<file path="config.mk">
export PLATFORM = asap7
export DESIGN_NAME = tod_clock_bcd
export DESIGN_NICKNAME = d
export VERILOG_FILES = /design/src/rtl/tod_pkg.sv /design/src/rtl/bcd_counter_2d.sv /design/src/rtl/tod_clock_bcd.sv
export SDC_FILE = /design/constraint.sdc
export NUM_CORES = 1
export LEC_CHECK = 0
export BUFFER_PORTS_ARGS = -buffer_cell BUFx2_ASAP7_75t_R
export CELL_PAD_IN_SITES_DETAIL_PLACEMENT = 1
export CELL_PAD_IN_SITES_GLOBAL_PLACEMENT = 2
export CORE_MARGIN = 1
export CORE_UTILIZATION = 30
export CORNER = WC
export CTS_BUF_LIST = BUFx8_ASAP7_75t_R BUFx16f_ASAP7_75t_R
export DETAILED_ROUTE_END_ITERATION = 6
export HOLD_SLACK_MARGIN = 12.0
export PLACE_DENSITY = 0.65
export SLEW_MARGIN = 20
export SYNTH_ARGS = -nofsm -noshare
export SYNTH_HDL_FRONTEND = slang
export SYNTH_SLANG_ARGS = --single-unit
export TNS_END_PERCENT = 5
</file>
<file path="constraint.sdc">
# times in ps, capacitances in fF
create_clock -name clk -period 720 [get_ports clk]
set_input_delay 72 -clock clk [delete_from_list [all_inputs] [get_ports clk]]
set_output_delay 72 -clock clk [all_outputs]
set_load 3 [all_outputs]
</file>
<file path="src/rtl/tod_pkg.sv">
// Shared constants and BCD helpers for the time-of-day clock.
package tod_pkg;

   localparam logic [7:0] HOURS_RST = 8'h12;
   localparam logic [7:0] MIN_RST   = 8'h00;
   localparam logic [7:0] SEC_RST   = 8'h00;

   localparam logic [7:0] MIN_MAX   = 8'h59;
   localparam logic [7:0] HOUR_MAX  = 8'h12;
   localparam logic [7:0] HOUR_MIN  = 8'h01;

   // True when both digits are decimal and the value lies in [lo, hi].
   // Packed BCD with decimal digits orders the same as plain binary,
   // so the range test can compare the raw bytes.
   function automatic logic bcd_valid(input logic [7:0] value,
                                      input logic [7:0] lo,
                                      input logic [7:0] hi);
      logic ok;
      ok = (value[7:4] <= 4'd9) && (value[3:0] <= 4'd9) &&
           (value >= lo) && (value <= hi);
      return ok;
   endfunction

endpackage

</file>
<file path="src/rtl/bcd_counter_2d.sv">
// Two-digit packed-BCD counter that wraps from MAX to 00. Load has priority
// over increment; wrap flags the increment that rolls MAX over to 00.
module bcd_counter_2d
   import tod_pkg::*;
#(
   parameter logic [7:0] MAX     = 8'h59,
   parameter logic [7:0] RST_VAL = 8'h00
) (
   input  logic       clk,
   input  logic       rst_n,
   input  logic       inc,
   input  logic       load,
   input  logic [7:0] load_val,
   output logic [7:0] value,
   output logic       wrap
);

   logic [7:0] value_next;

   // Carry out to the next stage happens only on a real increment at MAX.
   assign wrap = inc && !load && (value == MAX);

   // Next-value selection: load, BCD increment with digit carry, or hold.
   always_comb begin
      value_next = value;
      if (load) begin
         value_next = load_val;
      end else if (inc) begin
         if (value == MAX) begin
            value_next = 8'h00;
         end else if (value[3:0] == 4'h9) begin
            value_next = {value[7:4] + 4'h1, 4'h0};
         end else begin
            value_next = {value[7:4], value[3:0] + 4'h1};
         end
      end else begin
         value_next = value;
      end
   end

   // Counter register.
   always_ff @(posedge clk or negedge rst_n) begin
      if (!rst_n) begin
         value <= RST_VAL;
      end else begin
         value <= value_next;
      end
   end

endmodule

</file>
<file path="src/rtl/tod_clock_bcd.sv">
// 12-hour BCD time-of-day clock with a 1 Hz prescaler and validated load port.
module tod_clock_bcd
   import tod_pkg::*;
#(
   parameter int CLK_DIV = 50_000_000
) (
   input  logic       clk,
   input  logic       rst_n,
   input  logic       run,
   input  logic       set_en,
   input  logic [7:0] set_hours,
   input  logic [7:0] set_minutes,
   input  logic       set_pm,
   output logic [7:0] hours,
   output logic [7:0] minutes,
   output logic [7:0] seconds,
   output logic       pm,
   output logic       sec_tick,
   output logic       min_tick,
   output logic       set_err
);

   localparam int             CW      = (CLK_DIV > 2) ? $clog2(CLK_DIV) : 1;
   localparam logic [CW-1:0]  CNT_MAX = CW'(CLK_DIV - 1);
   localparam logic [CW-1:0]  CNT_ONE = CW'(1);

   logic [CW-1:0] presc;
   logic          advance;
   logic          set_ok;
   logic          set_bad;
   logic          sec_inc;
   logic          sec_wrap;
   logic          min_wrap;
   logic [7:0]    hours_next;
   logic          pm_next;

   assign advance = run && (presc == CNT_MAX);
   assign set_ok  = set_en && bcd_valid(set_hours, HOUR_MIN, HOUR_MAX)
                           && bcd_valid(set_minutes, 8'h00, MIN_MAX);
   assign set_bad = set_en && !set_ok;
   // Any load attempt, accepted or not, swallows a coincident advance.
   assign sec_inc = advance && !set_en;

   bcd_counter_2d #(.MAX(MIN_MAX), .RST_VAL(SEC_RST)) u_seconds (
      .clk      (clk),
      .rst_n    (rst_n),
      .inc      (sec_inc),
      .load     (set_ok),
      .load_val (8'h00),
      .value    (seconds),
      .wrap     (sec_wrap)
   );

   bcd_counter_2d #(.MAX(MIN_MAX), .RST_VAL(MIN_RST)) u_minutes (
      .clk      (clk),
      .rst_n    (rst_n),
      .inc      (sec_wrap),
      .load     (set_ok),
      .load_val (set_minutes),
      .value    (minutes),
      .wrap     (min_wrap)
   );

   // Prescaler: cleared by a valid load, otherwise free-runs while run is high.
   always_ff @(posedge clk or negedge rst_n) begin
      if (!rst_n) begin
         presc <= '0;
      end else if (set_ok) begin
         presc <= '0;
      end else if (run) begin
         presc <= (presc == CNT_MAX) ? '0 : presc + CNT_ONE;
      end
   end

   // Hour stepping: 09->10, 12->01, otherwise bump the low digit; 11->12 flips pm.
   always_comb begin
      hours_next = hours;
      pm_next    = pm;
      if (set_ok) begin
         hours_next = set_hours;
         pm_next    = set_pm;
      end else if (min_wrap) begin
         case (hours)
            8'h09:   hours_next = 8'h10;
            8'h12:   hours_next = HOUR_MIN;
            8'h11: begin
               hours_next = HOUR_MAX;
               pm_next    = !pm;
            end
            default: hours_next = {hours[7:4], hours[3:0] + 4'h1};
         endcase
      end else begin
         hours_next = hours;
         pm_next    = pm;
      end
   end

   // Hours/pm registers and the one-cycle status pulses.
   always_ff @(posedge clk or negedge rst_n) begin
      if (!rst_n) begin
         hours    <= HOURS_RST;
         pm       <= 1'b0;
         sec_tick <= 1'b0;
         min_tick <= 1'b0;
         set_err  <= 1'b0;
      end else begin
         hours    <= hours_next;
         pm       <= pm_next;
         sec_tick <= sec_inc;
         min_tick <= sec_wrap;
         set_err  <= set_bad;
      end
   end

endmodule
</file>
Word-level counts from Yosys, hierarchy flattened --
Cells that the tools add are included.
Storage, ports and cells: memories 0, register bits after elaboration 54, output and inout bits 28, bits in latches 0, memory bits (read-only) 0, memory bits (writable) 0, input port bits 21, word-level logic and storage cells 78
Operators by class: magnitude comparators 7, add/subtract/negate cells 6, $mul 0, reductions and logical operators 29, muxes and demuxes 17, equality and inequality tests 8, bitwise gates (word level) 0, shifts and indexed selects 0, divide/modulo/power cells 0
Operators with widths (count):
- $mux W8 | 10
- $mux W26 | 3
- $add A26 B1 Y26 const B | 1
- $eq A26 B26 Y1 const B | 1
- $pmux W8 S3 | 1
- $add A4 B1 Y4 const B | 5
- $eq A8 B5 Y1 const B | 2
- $eq A8 B7 Y1 const B | 2
- $le A4 B4 Y1 const B | 4
- $logic_and A1 B1 Y1 | 14
- $reduce_bool A2 Y1 | 5
- $eq A4 B4 Y1 const B | 2
- $eq A8 B4 Y1 const B | 1
- $ge A8 B1 Y1 const B | 1
- $le A8 B5 Y1 const B | 1
- $le A8 B7 Y1 const B | 1
- $reduce_and A2 Y1 | 4
- $reduce_bool A3 Y1 | 2
- $reduce_bool A4 Y1 | 1
- $logic_not A1 Y1 | 3
- $mux W1 | 3

Longest topological paths before layout --
Gate-level depths: netlist (run 1).
word-level depth 13, depth in mapped cells 8, depth with buffers taken out 6

Hierarchy --
From an unflattened synthesis (run 1), not the netlist that was laid out.
Second synthesis, totals: cells, all modules 358, area, all modules 48.770 um2
By module, submodules not included:
- tod_clock_bcd | cells each 232, instances 1, area an instance 32.061 um2, seq. area each 13.268 um2
- bcd_counter_2d | cells each 63, instances 2, area an instance 8.354 um2, seq. area each 3.033 um2

Worst setup path before layout (run 1) --
OpenSTA, ideal clock, no wires.
path type register to register, start register presc[15], end register u_seconds.value[3], path slack 208.1 ps, required time 685.0 ps, clock period less this slack 511.9 ps, arrival 476.9 ps, path buffers 0, setup time 35.0 ps, cell stages (with the launch flop) 7, cells stage by stage DFFASRHQNx1 OR3x1 OR5x1 OR4x1 OR5x1 OA211x2 NOR2x2
Between the ends: word-level cells in the longest chain between the ends 4
Ends and longest elaborated chain:
- start: declaration | line tod_clock_bcd.sv:27 | logic [CW-1:0] presc;
- start signal: assignment | line tod_clock_bcd.sv:71 | presc <= (presc == CNT_MAX) ? '0 : presc + CNT_ONE;
- $eq A26 B26 Y1 | line tod_clock_bcd.sv:37 | assign advance = run && (presc == CNT_MAX);
- $logic_and A1 B1 Y1 | line tod_clock_bcd.sv:37
- $logic_and A1 B1 Y1 | line tod_clock_bcd.sv:42 | assign sec_inc = advance && !set_en;
- $reduce_bool A2 Y1 (no source line)
- end signal: assignment | line bcd_counter_2d.sv:46 | value <= value_next;
- end: declaration | line bcd_counter_2d.sv:14 | output logic [7:0] value,
No other way between the ends. A chain may end at the register's enable or synchronous reset.

Worst setup path after layout (run 1) --
start register presc[14], end register u_seconds.value[3]
The elaborated chain is that of the path after synthesis.

==> flow_summary_export.csv, run 1 <==
group,metric,value,unit
floorplanning,initial_core_util,30.5,%
yosys,synth_top_area_cell,"DFFASRHQNx1",
sta,timing.setup.tns,0,ps
cts,clock_sinks,51,
sta,fmax,1.81,GHz
routing,wl_per_cell,2.07,um
yosys,yosys_warnings,1,
floorplanning,die_area,212,sq um
pwr,powerDensity,2990,nW/um^2
pwr,clockPowerShare,26.2,%
global_route,m3_usage,12.2,%
worst_setup_path,r2r_start,"presc[14]$_DFFE_PN0P_",
sta,tightest_slew,215,ps
pwr,p_leak,544,nW
yosys,yosys.area.top_type_share,40.7,%
sta,maxSlewViolCount,0,
worst_setup_path,cpPeakStageDelay,135,ps
yosys,synth_xor_xnor_area_share,3.44,%
cts,cts_buffers,5,
worst_setup_path,critical_path.max_fanout,7,
yosys,syn_area,47.4,sq um
pwr,switchingPower,0.0000571,W
routing,ant_nets,0,
yosys,ys_top_cells_by_area,"DFFASRHQNx1 41%, OR4x1 4.7%, AND3x1 4.1%, INVx1 3.7%, OR3x1 3.5%",
sta,rsz0062_at_grt,"false",
layout,fill_cells,942,
global_route,gr-total-overflow,0,
cts,clockBufferDepth,2,
routing,vias,3667,
job,maxCapViolCount,0,
worst_setup_path,critPathArrivalTime,597,ps
floorplanning,io_pins,49,
worst_setup_path,path_class,"reg2reg",
pwr,p_sw_share,34.4,%
global_route,grt_usage,6.52,%
worst_setup_path,cp.required,764,ps
yosys,syn_area_per_cell,0.138,sq um
pwr,p_total,0.000166,W
worst_setup_path,cp-end-kind,"flip-flop",
worst_setup_path,cp_common_cell,"OR5x1",
floorplanning,rows,46,
min_path,hold_path.class,"in2reg",
place,dp_hpwl,821,um
yosys,yosys.cell_types.count,44,
global_route,first_global_vias,3498,
yosys,synthSimpleGateAreaFrac,29.1,%
yosys,syn_inst,345,
layout,n_antenna_cell,0,
min_path,worstHoldStart,"set_en",
global_route,grt_pass1_wl,1780,um
layout,stdcell_count,528,
sta,fin_worst_skew,4.04,ps
place,dpl-instance-area,54.4,sq um
sta,min_period,553,ps
routing,drt_iter0_markers,84,
cts,cts_tree,"done",
pwr,intPower,0.000108,W
sta,period_share,76.8,%
place,dpl.cell_count,520,
global_route,m4_usage,2.15,%
routing,first_pass_iters,3,
floorplanning,die_w,14.6,um
routing,drc,0,
layout,fin_nets,456,
yosys,ys_seq_area_share,40.7,%
pwr,seq_power_share,47.5,%
layout,fin_area,55.5,sq um
place,gp_congestion,0.533,
worst_setup_path,path_buf_inv,0,
pwr,ir_worst_vdd,0.000833,V
worst_setup_path,start_kind,"flip-flop",
worst_setup_path,crit_chain,"OR3x1, OR5x1, OR4x1, OR5x1, OA211x2, NOR2x2",
routing,routed_wl,1100,um
layout,syn2layout_area_growth,17.0,%
floorplanning,core,156,sq um
pwr,pwr-share-comb,26.4,%
sta,slew_headroom,32.7,%
yosys,synth_comb_area_leader,"simple AND/OR/NAND/NOR gates",
worst_setup_path,crit_start,"presc[14]$_DFFE_PN0P_",
layout,regArea,19.3,sq um
layout,drive_above_1_share,28.4,%
global_route,grt_use_m2,16.3,%
global_route,grt.busiest_layer,"M2",
cts,cts_setup_buffers,0,
cts,cts.clk_slew.worst_paths,29,ps
outcome,status,"completed",
cts,clock_latency,72,ps
sta,hold_violations,0,
routing,vias_per_cell,6.95,
floorplanning,die_y,14.6,um
place,port_buffers,45,
global_route,grt_max_degree,29,
sta,setup_viol,0,
cts,htree_levels,2,
yosys,synth-seq-cells,51,
cts,cts_resized,0,
cts,cts_hold_buf,0,
cts,clock-root-buffer,"BUFx8",
yosys,synthAdderAreaFrac,0,%
yosys,synth-compound-area-share,19.3,%
layout,multi_input_comb_area,24.6,sq um
worst_setup_path,slowest_stage,"DFFASRHQNx1",
worst_setup_path,cpLargestDelayFamily,"simple AND/OR/NAND/NOR gates",
==> Yosys cell counts (all sizes together) <==
| cell type | n |
|---|---|
| AO21 | 17 |
| AO211 | 1 |
| AO221 | 3 |
| AND3 | 22 |
| NOR2 | 14 |
| NOR3 | 2 |
| AOI21 | 6 |
| AOI22 | 2 |
| AND4 | 10 |
| NAND2 | 12 |
| BUF | 18 |
| XOR2 | 6 |
| TIELO | 1 |
| OA31 | 1 |
| OA211 | 7 |
| OAI22 | 4 |
| OR3 | 20 |
| OAI21 | 14 |
| DFFASRHQN | 51 |
| AOI221 | 1 |
| TIEHI | 1 |
| INV | 42 |
| NAND3 | 1 |
| OR5 | 8 |
| AO32 | 1 |
| OA21 | 15 |
| OR4 | 24 |
| XNOR2 | 4 |
| AND5 | 4 |
| AO22 | 4 |
| OR2 | 12 |
| AOI211 | 2 |
| AND2 | 15 |
==> sequential cells by signal (all words and copies together) (netlist names) <==
register,flops
hours,5
min_tick,1
pm,1
presc,26
sec_tick,1
set_err,1
u_minutes.value,8
u_seconds.value,8
==> layout by cell type (no fill, tap or decap), drive strengths merged, types with 12 or more instances in the layout <==
cell type	n
OR4	24
INV	45
BUF	54
NOR2	14
OA21	15
AO21	17
OAI21	14
OR2	12
NAND2	12
AND2	15
AND3	22
OR3	20
TIEHI	51
DFFASRHQN	51
==> power groups by stage <==
stage,logic [W],registers (W),clock network [W]
floorplan,0.0000378,0.0000768,0
global placement,0.0000437,0.0000800,0
detailed placement,0.0000439,0.0000798,0
CTS,0.0000440,0.0000788,0.0000448
global route,0.0000462,0.0000799,0.0000470
finish,0.0000437,0.0000787,0.0000434
==> routing by layer <==
metal  wire length [um]  up-vias
M6                    0        0
M2                  494     2129
M3                  505      160
M5                   25        0
M4                   69       25
M1                    -     1353
M7                    0        -
==> worst register-to-register path, stage by stage, from the launching register on <==
cell         delay (ps)
DFFASRHQNx1         135
OR3x1                61
OR5x1                84
OR4x1                91
OR5x1                78
OA211x2              61
NOR2x2               15
==> area by class of cell <==
class | count | area share, %
Inverter | 42 | 3.36
Clock inverter | 3 | 0.420
Clock buffer | 5 | 1.58
Tie cell | 54 | 4.25
Sequential cell | 51 | 34.8
Multi-Input combinational cell | 232 | 44.3
Tap cell | 92 | 4.83
Timing Repair Buffer | 49 | 6.46
==> stage by stage <==
stage	util, %	hold WS [ps]	setup WS [ps]
after floorplan	-	29.2	208
after global placement	35.0	82.0	162
after detailed placement	35.0	82.6	157
after CTS	35.7	31.9	165
after global routing	35.7	30.8	155
final	35.7	32.8	167
==> final timing paths <==
check / to / slack, ps / depth (start not counted)
setup / recovery: u_seconds.value[3]$_DFFE_PN0P_ / 167 / 6
hold / removal: set_err$_DFF_PN0_ / 33 / 2
setup reg to reg: u_seconds.value[3]$_DFFE_PN0P_ / 167 / 6
hold reg to reg: u_minutes.value[7]$_DFFE_PN0P_ / 82 / 1
max in group asynchronous: presc[19]$_DFFE_PN0P_ / 502 / 2
min in group asynchronous: presc[21]$_DFFE_PN0P_ / 40 / 1
==> cells by family after synthesis <==
| group | Yosys count |
|---|---|
| XOR/XNOR | 10 |
| buffers and inverters | 60 |
| other | 2 |
| AND/OR/NAND/NOR | 144 |
| AO/OA/AOI/OAI | 78 |
| flip-flops | 51 |
Note: power is estimated with default switching activity, not from simulation.
==> run 2: changes to the inputs <==
--- a/config.mk
+++ b/config.mk
@@ -5,6 +5,7 @@
 export SDC_FILE = /design/constraint.sdc
 export NUM_CORES = 1
 export LEC_CHECK = 0
+export ABC_AREA = 1
 export BUFFER_PORTS_ARGS = -buffer_cell BUFx2_ASAP7_75t_R
 export CELL_PAD_IN_SITES_DETAIL_PLACEMENT = 1
 export CELL_PAD_IN_SITES_GLOBAL_PLACEMENT = 2
==> constraint.sdc (replaced) <==
# times in ps, capacitances in fF
create_clock -name clk -period 570 [get_ports clk]
set_input_delay 57 -clock clk [delete_from_list [all_inputs] [get_ports clk]]
set_output_delay 57 -clock clk [all_outputs]
set_load 3 [all_outputs]
==> run 2 against run 1 <==
Compared with the run above: die area increased by 17%; sequential share of layout area fell by 5.5 points; global-route usage shrank 0.27 points; clock skew is essentially flat; critical path type unchanged; critical endpoint is now pm$_DFFE_PN0P_; largest cell class unchanged.
==> flow_summary_export.csv, run 2 <==
group,metric,value,unit
worst_setup_path,crit_chain,"NOR2x1, NAND3x1, NOR2x1, NAND3x2, OAI21x1, NAND2x2, OAI21x1, NAND2x2",
global_route,grt_max_degree,28,
routing,ant_nets,0,
global_route,grt.busiest_layer,"M2",
pwr,p_leak,682,nW
cts,cts_resized,0,
worst_setup_path,cp-end-kind,"flip-flop",
layout,layout_commonest_cell,"NAND2x1",
cts,htree_levels,2,
worst_setup_path,cp.required,615,ps
sta,setup_viol,0,
routing,vias_per_cell,6.14,
floorplanning,io_pins,49,
layout,drive_above_1_share,24.5,%
yosys,async_flop_share,100,%
min_path,hold_path.class,"in2async",
place,dpl-instance-area,64.8,sq um
floorplanning,die_w,15.7,um
yosys,syn_area,56.6,sq um
job,maxCapViolCount,0,
floorplanning,core,184,sq um
yosys,syn_area_per_cell,0.128,sq um
cts,cts.clk_slew.worst_paths,29,ps
sta,rsz0062_at_grt,"false",
sta,hold_violations,0,
worst_setup_path,path_class,"reg2reg",
worst_setup_path,start_kind,"flip-flop",
place,port_buffers,45,
yosys,yosys.cell_types.count,36,
global_route,grt_pass1_wl,1960,um
worst_setup_path,path_buf_inv,0,
worst_setup_path,cpLargestDelayFamily,"simple AND/OR/NAND/NOR gates",
floorplanning,die_y,15.7,um
yosys,syn_inst,443,
routing,drt_iter0_markers,79,
routing,vias,3979,
floorplanning,rows,50,
pwr,powerDensity,3590,nW/um^2
pwr,p_total,0.000236,W
yosys,synth.most_common_cell,"NAND2x1",
yosys,yosys_warnings,1,
sta,min_period,501,ps
layout,fin_nets,568,
yosys,synth-seq-cells,51,
routing,routed_wl,1220,um
cts,cts_hold_buf,0,
yosys,ys_top_cells_by_area,"DFFASRHQNx1 34%, NAND2x1 9.9%, NOR2x1 7.6%, OAI21x1 6.4%, INVx1 4.4%",
routing,wl_per_cell,1.88,um
sta,fmax,2.00,GHz
layout,layout_common_cells,"64 x NAND2x1, 58 x INVx1, 57 x BUFx2",
sta,slew_headroom,36.2,%
layout,largest_reg_flops,26,
sta,maxSlewViolCount,0,
routing,drc,0,
cts,clock_latency,71,ps
cts,clock-root-buffer,"BUFx8",
worst_setup_path,critPathArrivalTime,546,ps
sta,fin_worst_skew,4.07,ps
layout,fin_area,65.8,sq um
pwr,ir_worst_vdd,0.00117,V
layout,fin_util,35.7,%
place,gp_congestion,0.548,
floorplanning,die_area,248,sq um
sta,period_share,87.9,%
sta,timing.setup.tns,0,ps
cts,clock_sinks,51,
cts,cts_tree,"done",
layout,largestRegisters,"presc (26), u_minutes.value (8), u_seconds.value (8)",
yosys,ys_seq_area_share,34.1,%
sta,fin_hold_ws,14.5,ps
layout,regMostFlops,"presc",
global_route,gr-total-overflow,0,
yosys,yosys.area.top_type_share,34.1,%
worst_setup_path,critical_path.max_fanout,10,
routing,first_pass_iters,4,
cts,cts_buffers,5,
outcome,status,"completed",
global_route,grt_use_m2,14.2,%
yosys,ys.flop_type,"DFFASRHQNx1",
place,dp_hpwl,975,um
yosys,ys_top_cells_by_count,"64 x NAND2x1, 57 x INVx1, 51 x DFFASRHQNx1",
global_route,first_global_vias,3948,
global_route,grt_usage,6.25,%
yosys,synth_top_area_cell,"DFFASRHQNx1",
layout,syn2layout_area_growth,16.2,%
cts,cts_setup_buffers,0,
worst_setup_path,cpPeakStageDelay,111,ps
sta,tightest_slew,204,ps
worst_setup_path,slowest_stage,"DFFASRHQNx1",
layout,n_antenna_cell,0,
global_route,m3_usage,12.9,%
global_route,m4_usage,1.71,%
cts,clockBufferDepth,2,
floorplanning,initial_core_util,30.7,%
-- run 2: where the power goes --
| group | switching [W] | internal, W | total, W |
|---|---|---|---|
| Clock | 0.0000288 | 0.0000248 | 0.0000536 |
| Sequential | 0.0000168 | 0.0000850 | 0.000102 |
| Combinational | 0.0000437 | 0.0000365 | 0.0000807 |
| Total | 0.0000894 | 0.000146 | 0.000236 |
-- run 2: kinds of logic after synthesis --
group | after synthesis | share of synthesized area [%]
AOI/OAI and AO/OA | 78 | 15.1
xor gates and xnor gates | 16 | 4.56
buffers and inverters | 78 | 7.67
DFF | 51 | 34.1
other | 2 | 0.154
and+or+nand+nor | 218 | 38.4
-- run 2: per-stage QoR --
| stage | setup WS (ps) | std cells |
|---|---|---|
| after floorplan | 91.0 | 495 |
| after global placement | 46.8 | 640 |
| after detailed placement | 36.9 | 640 |
| after CTS | 56.4 | 648 |
| after global routing | 40.8 | 648 |
| final | 68.9 | 648 |
-- run 2: metal layers --
metal  routed length (um)  up-vias
M1                      -     1564
M2                    512     2267
M3                    620      117
M4                     56       31
M5                     29        0
M6                      0        0
M7                      0        -
-- run 2: cell type report --
| type | instances | area [sq um] |
|---|---|---|
| Clock inverter | 3 | 0.190 |
| Sequential cell | 51 | 19.3 |
| Timing Repair Buffer | 58 | 4.24 |
| Fill cell | 1141 | 119 |
| Inverter | 65 | 3.03 |
| Tap cell | 100 | 2.92 |
| Multi-Input combinational cell | 312 | 32.9 |
| Clock buffer | 5 | 0.875 |
| Tie cell | 54 | 2.36 |
-- run 2: worst paths after layout --
| check | from | endpoint | slack [ps] | cells past startpoint |
|---|---|---|---|---|
| min in group clk | set_en | set_err$_DFF_PN0_ | 27 | 2 |
| max in group asynchronous | rst_n | presc[2]$_DFFE_PN0P_ | 396 | 2 |
| max reg2reg | presc[0]$_DFFE_PN0P_ | pm$_DFFE_PN0P_ | 69 | 8 |
| max | presc[0]$_DFFE_PN0P_ | pm$_DFFE_PN0P_ | 69 | 8 |
| min | rst_n | u_minutes.value[7]$_DFFE_PN0P_ | 15 | 1 |
| min reg2reg | u_seconds.value[3]$_DFFE_PN0P_ | u_seconds.value[3]$_DFFE_PN0P_ | 82 | 1 |
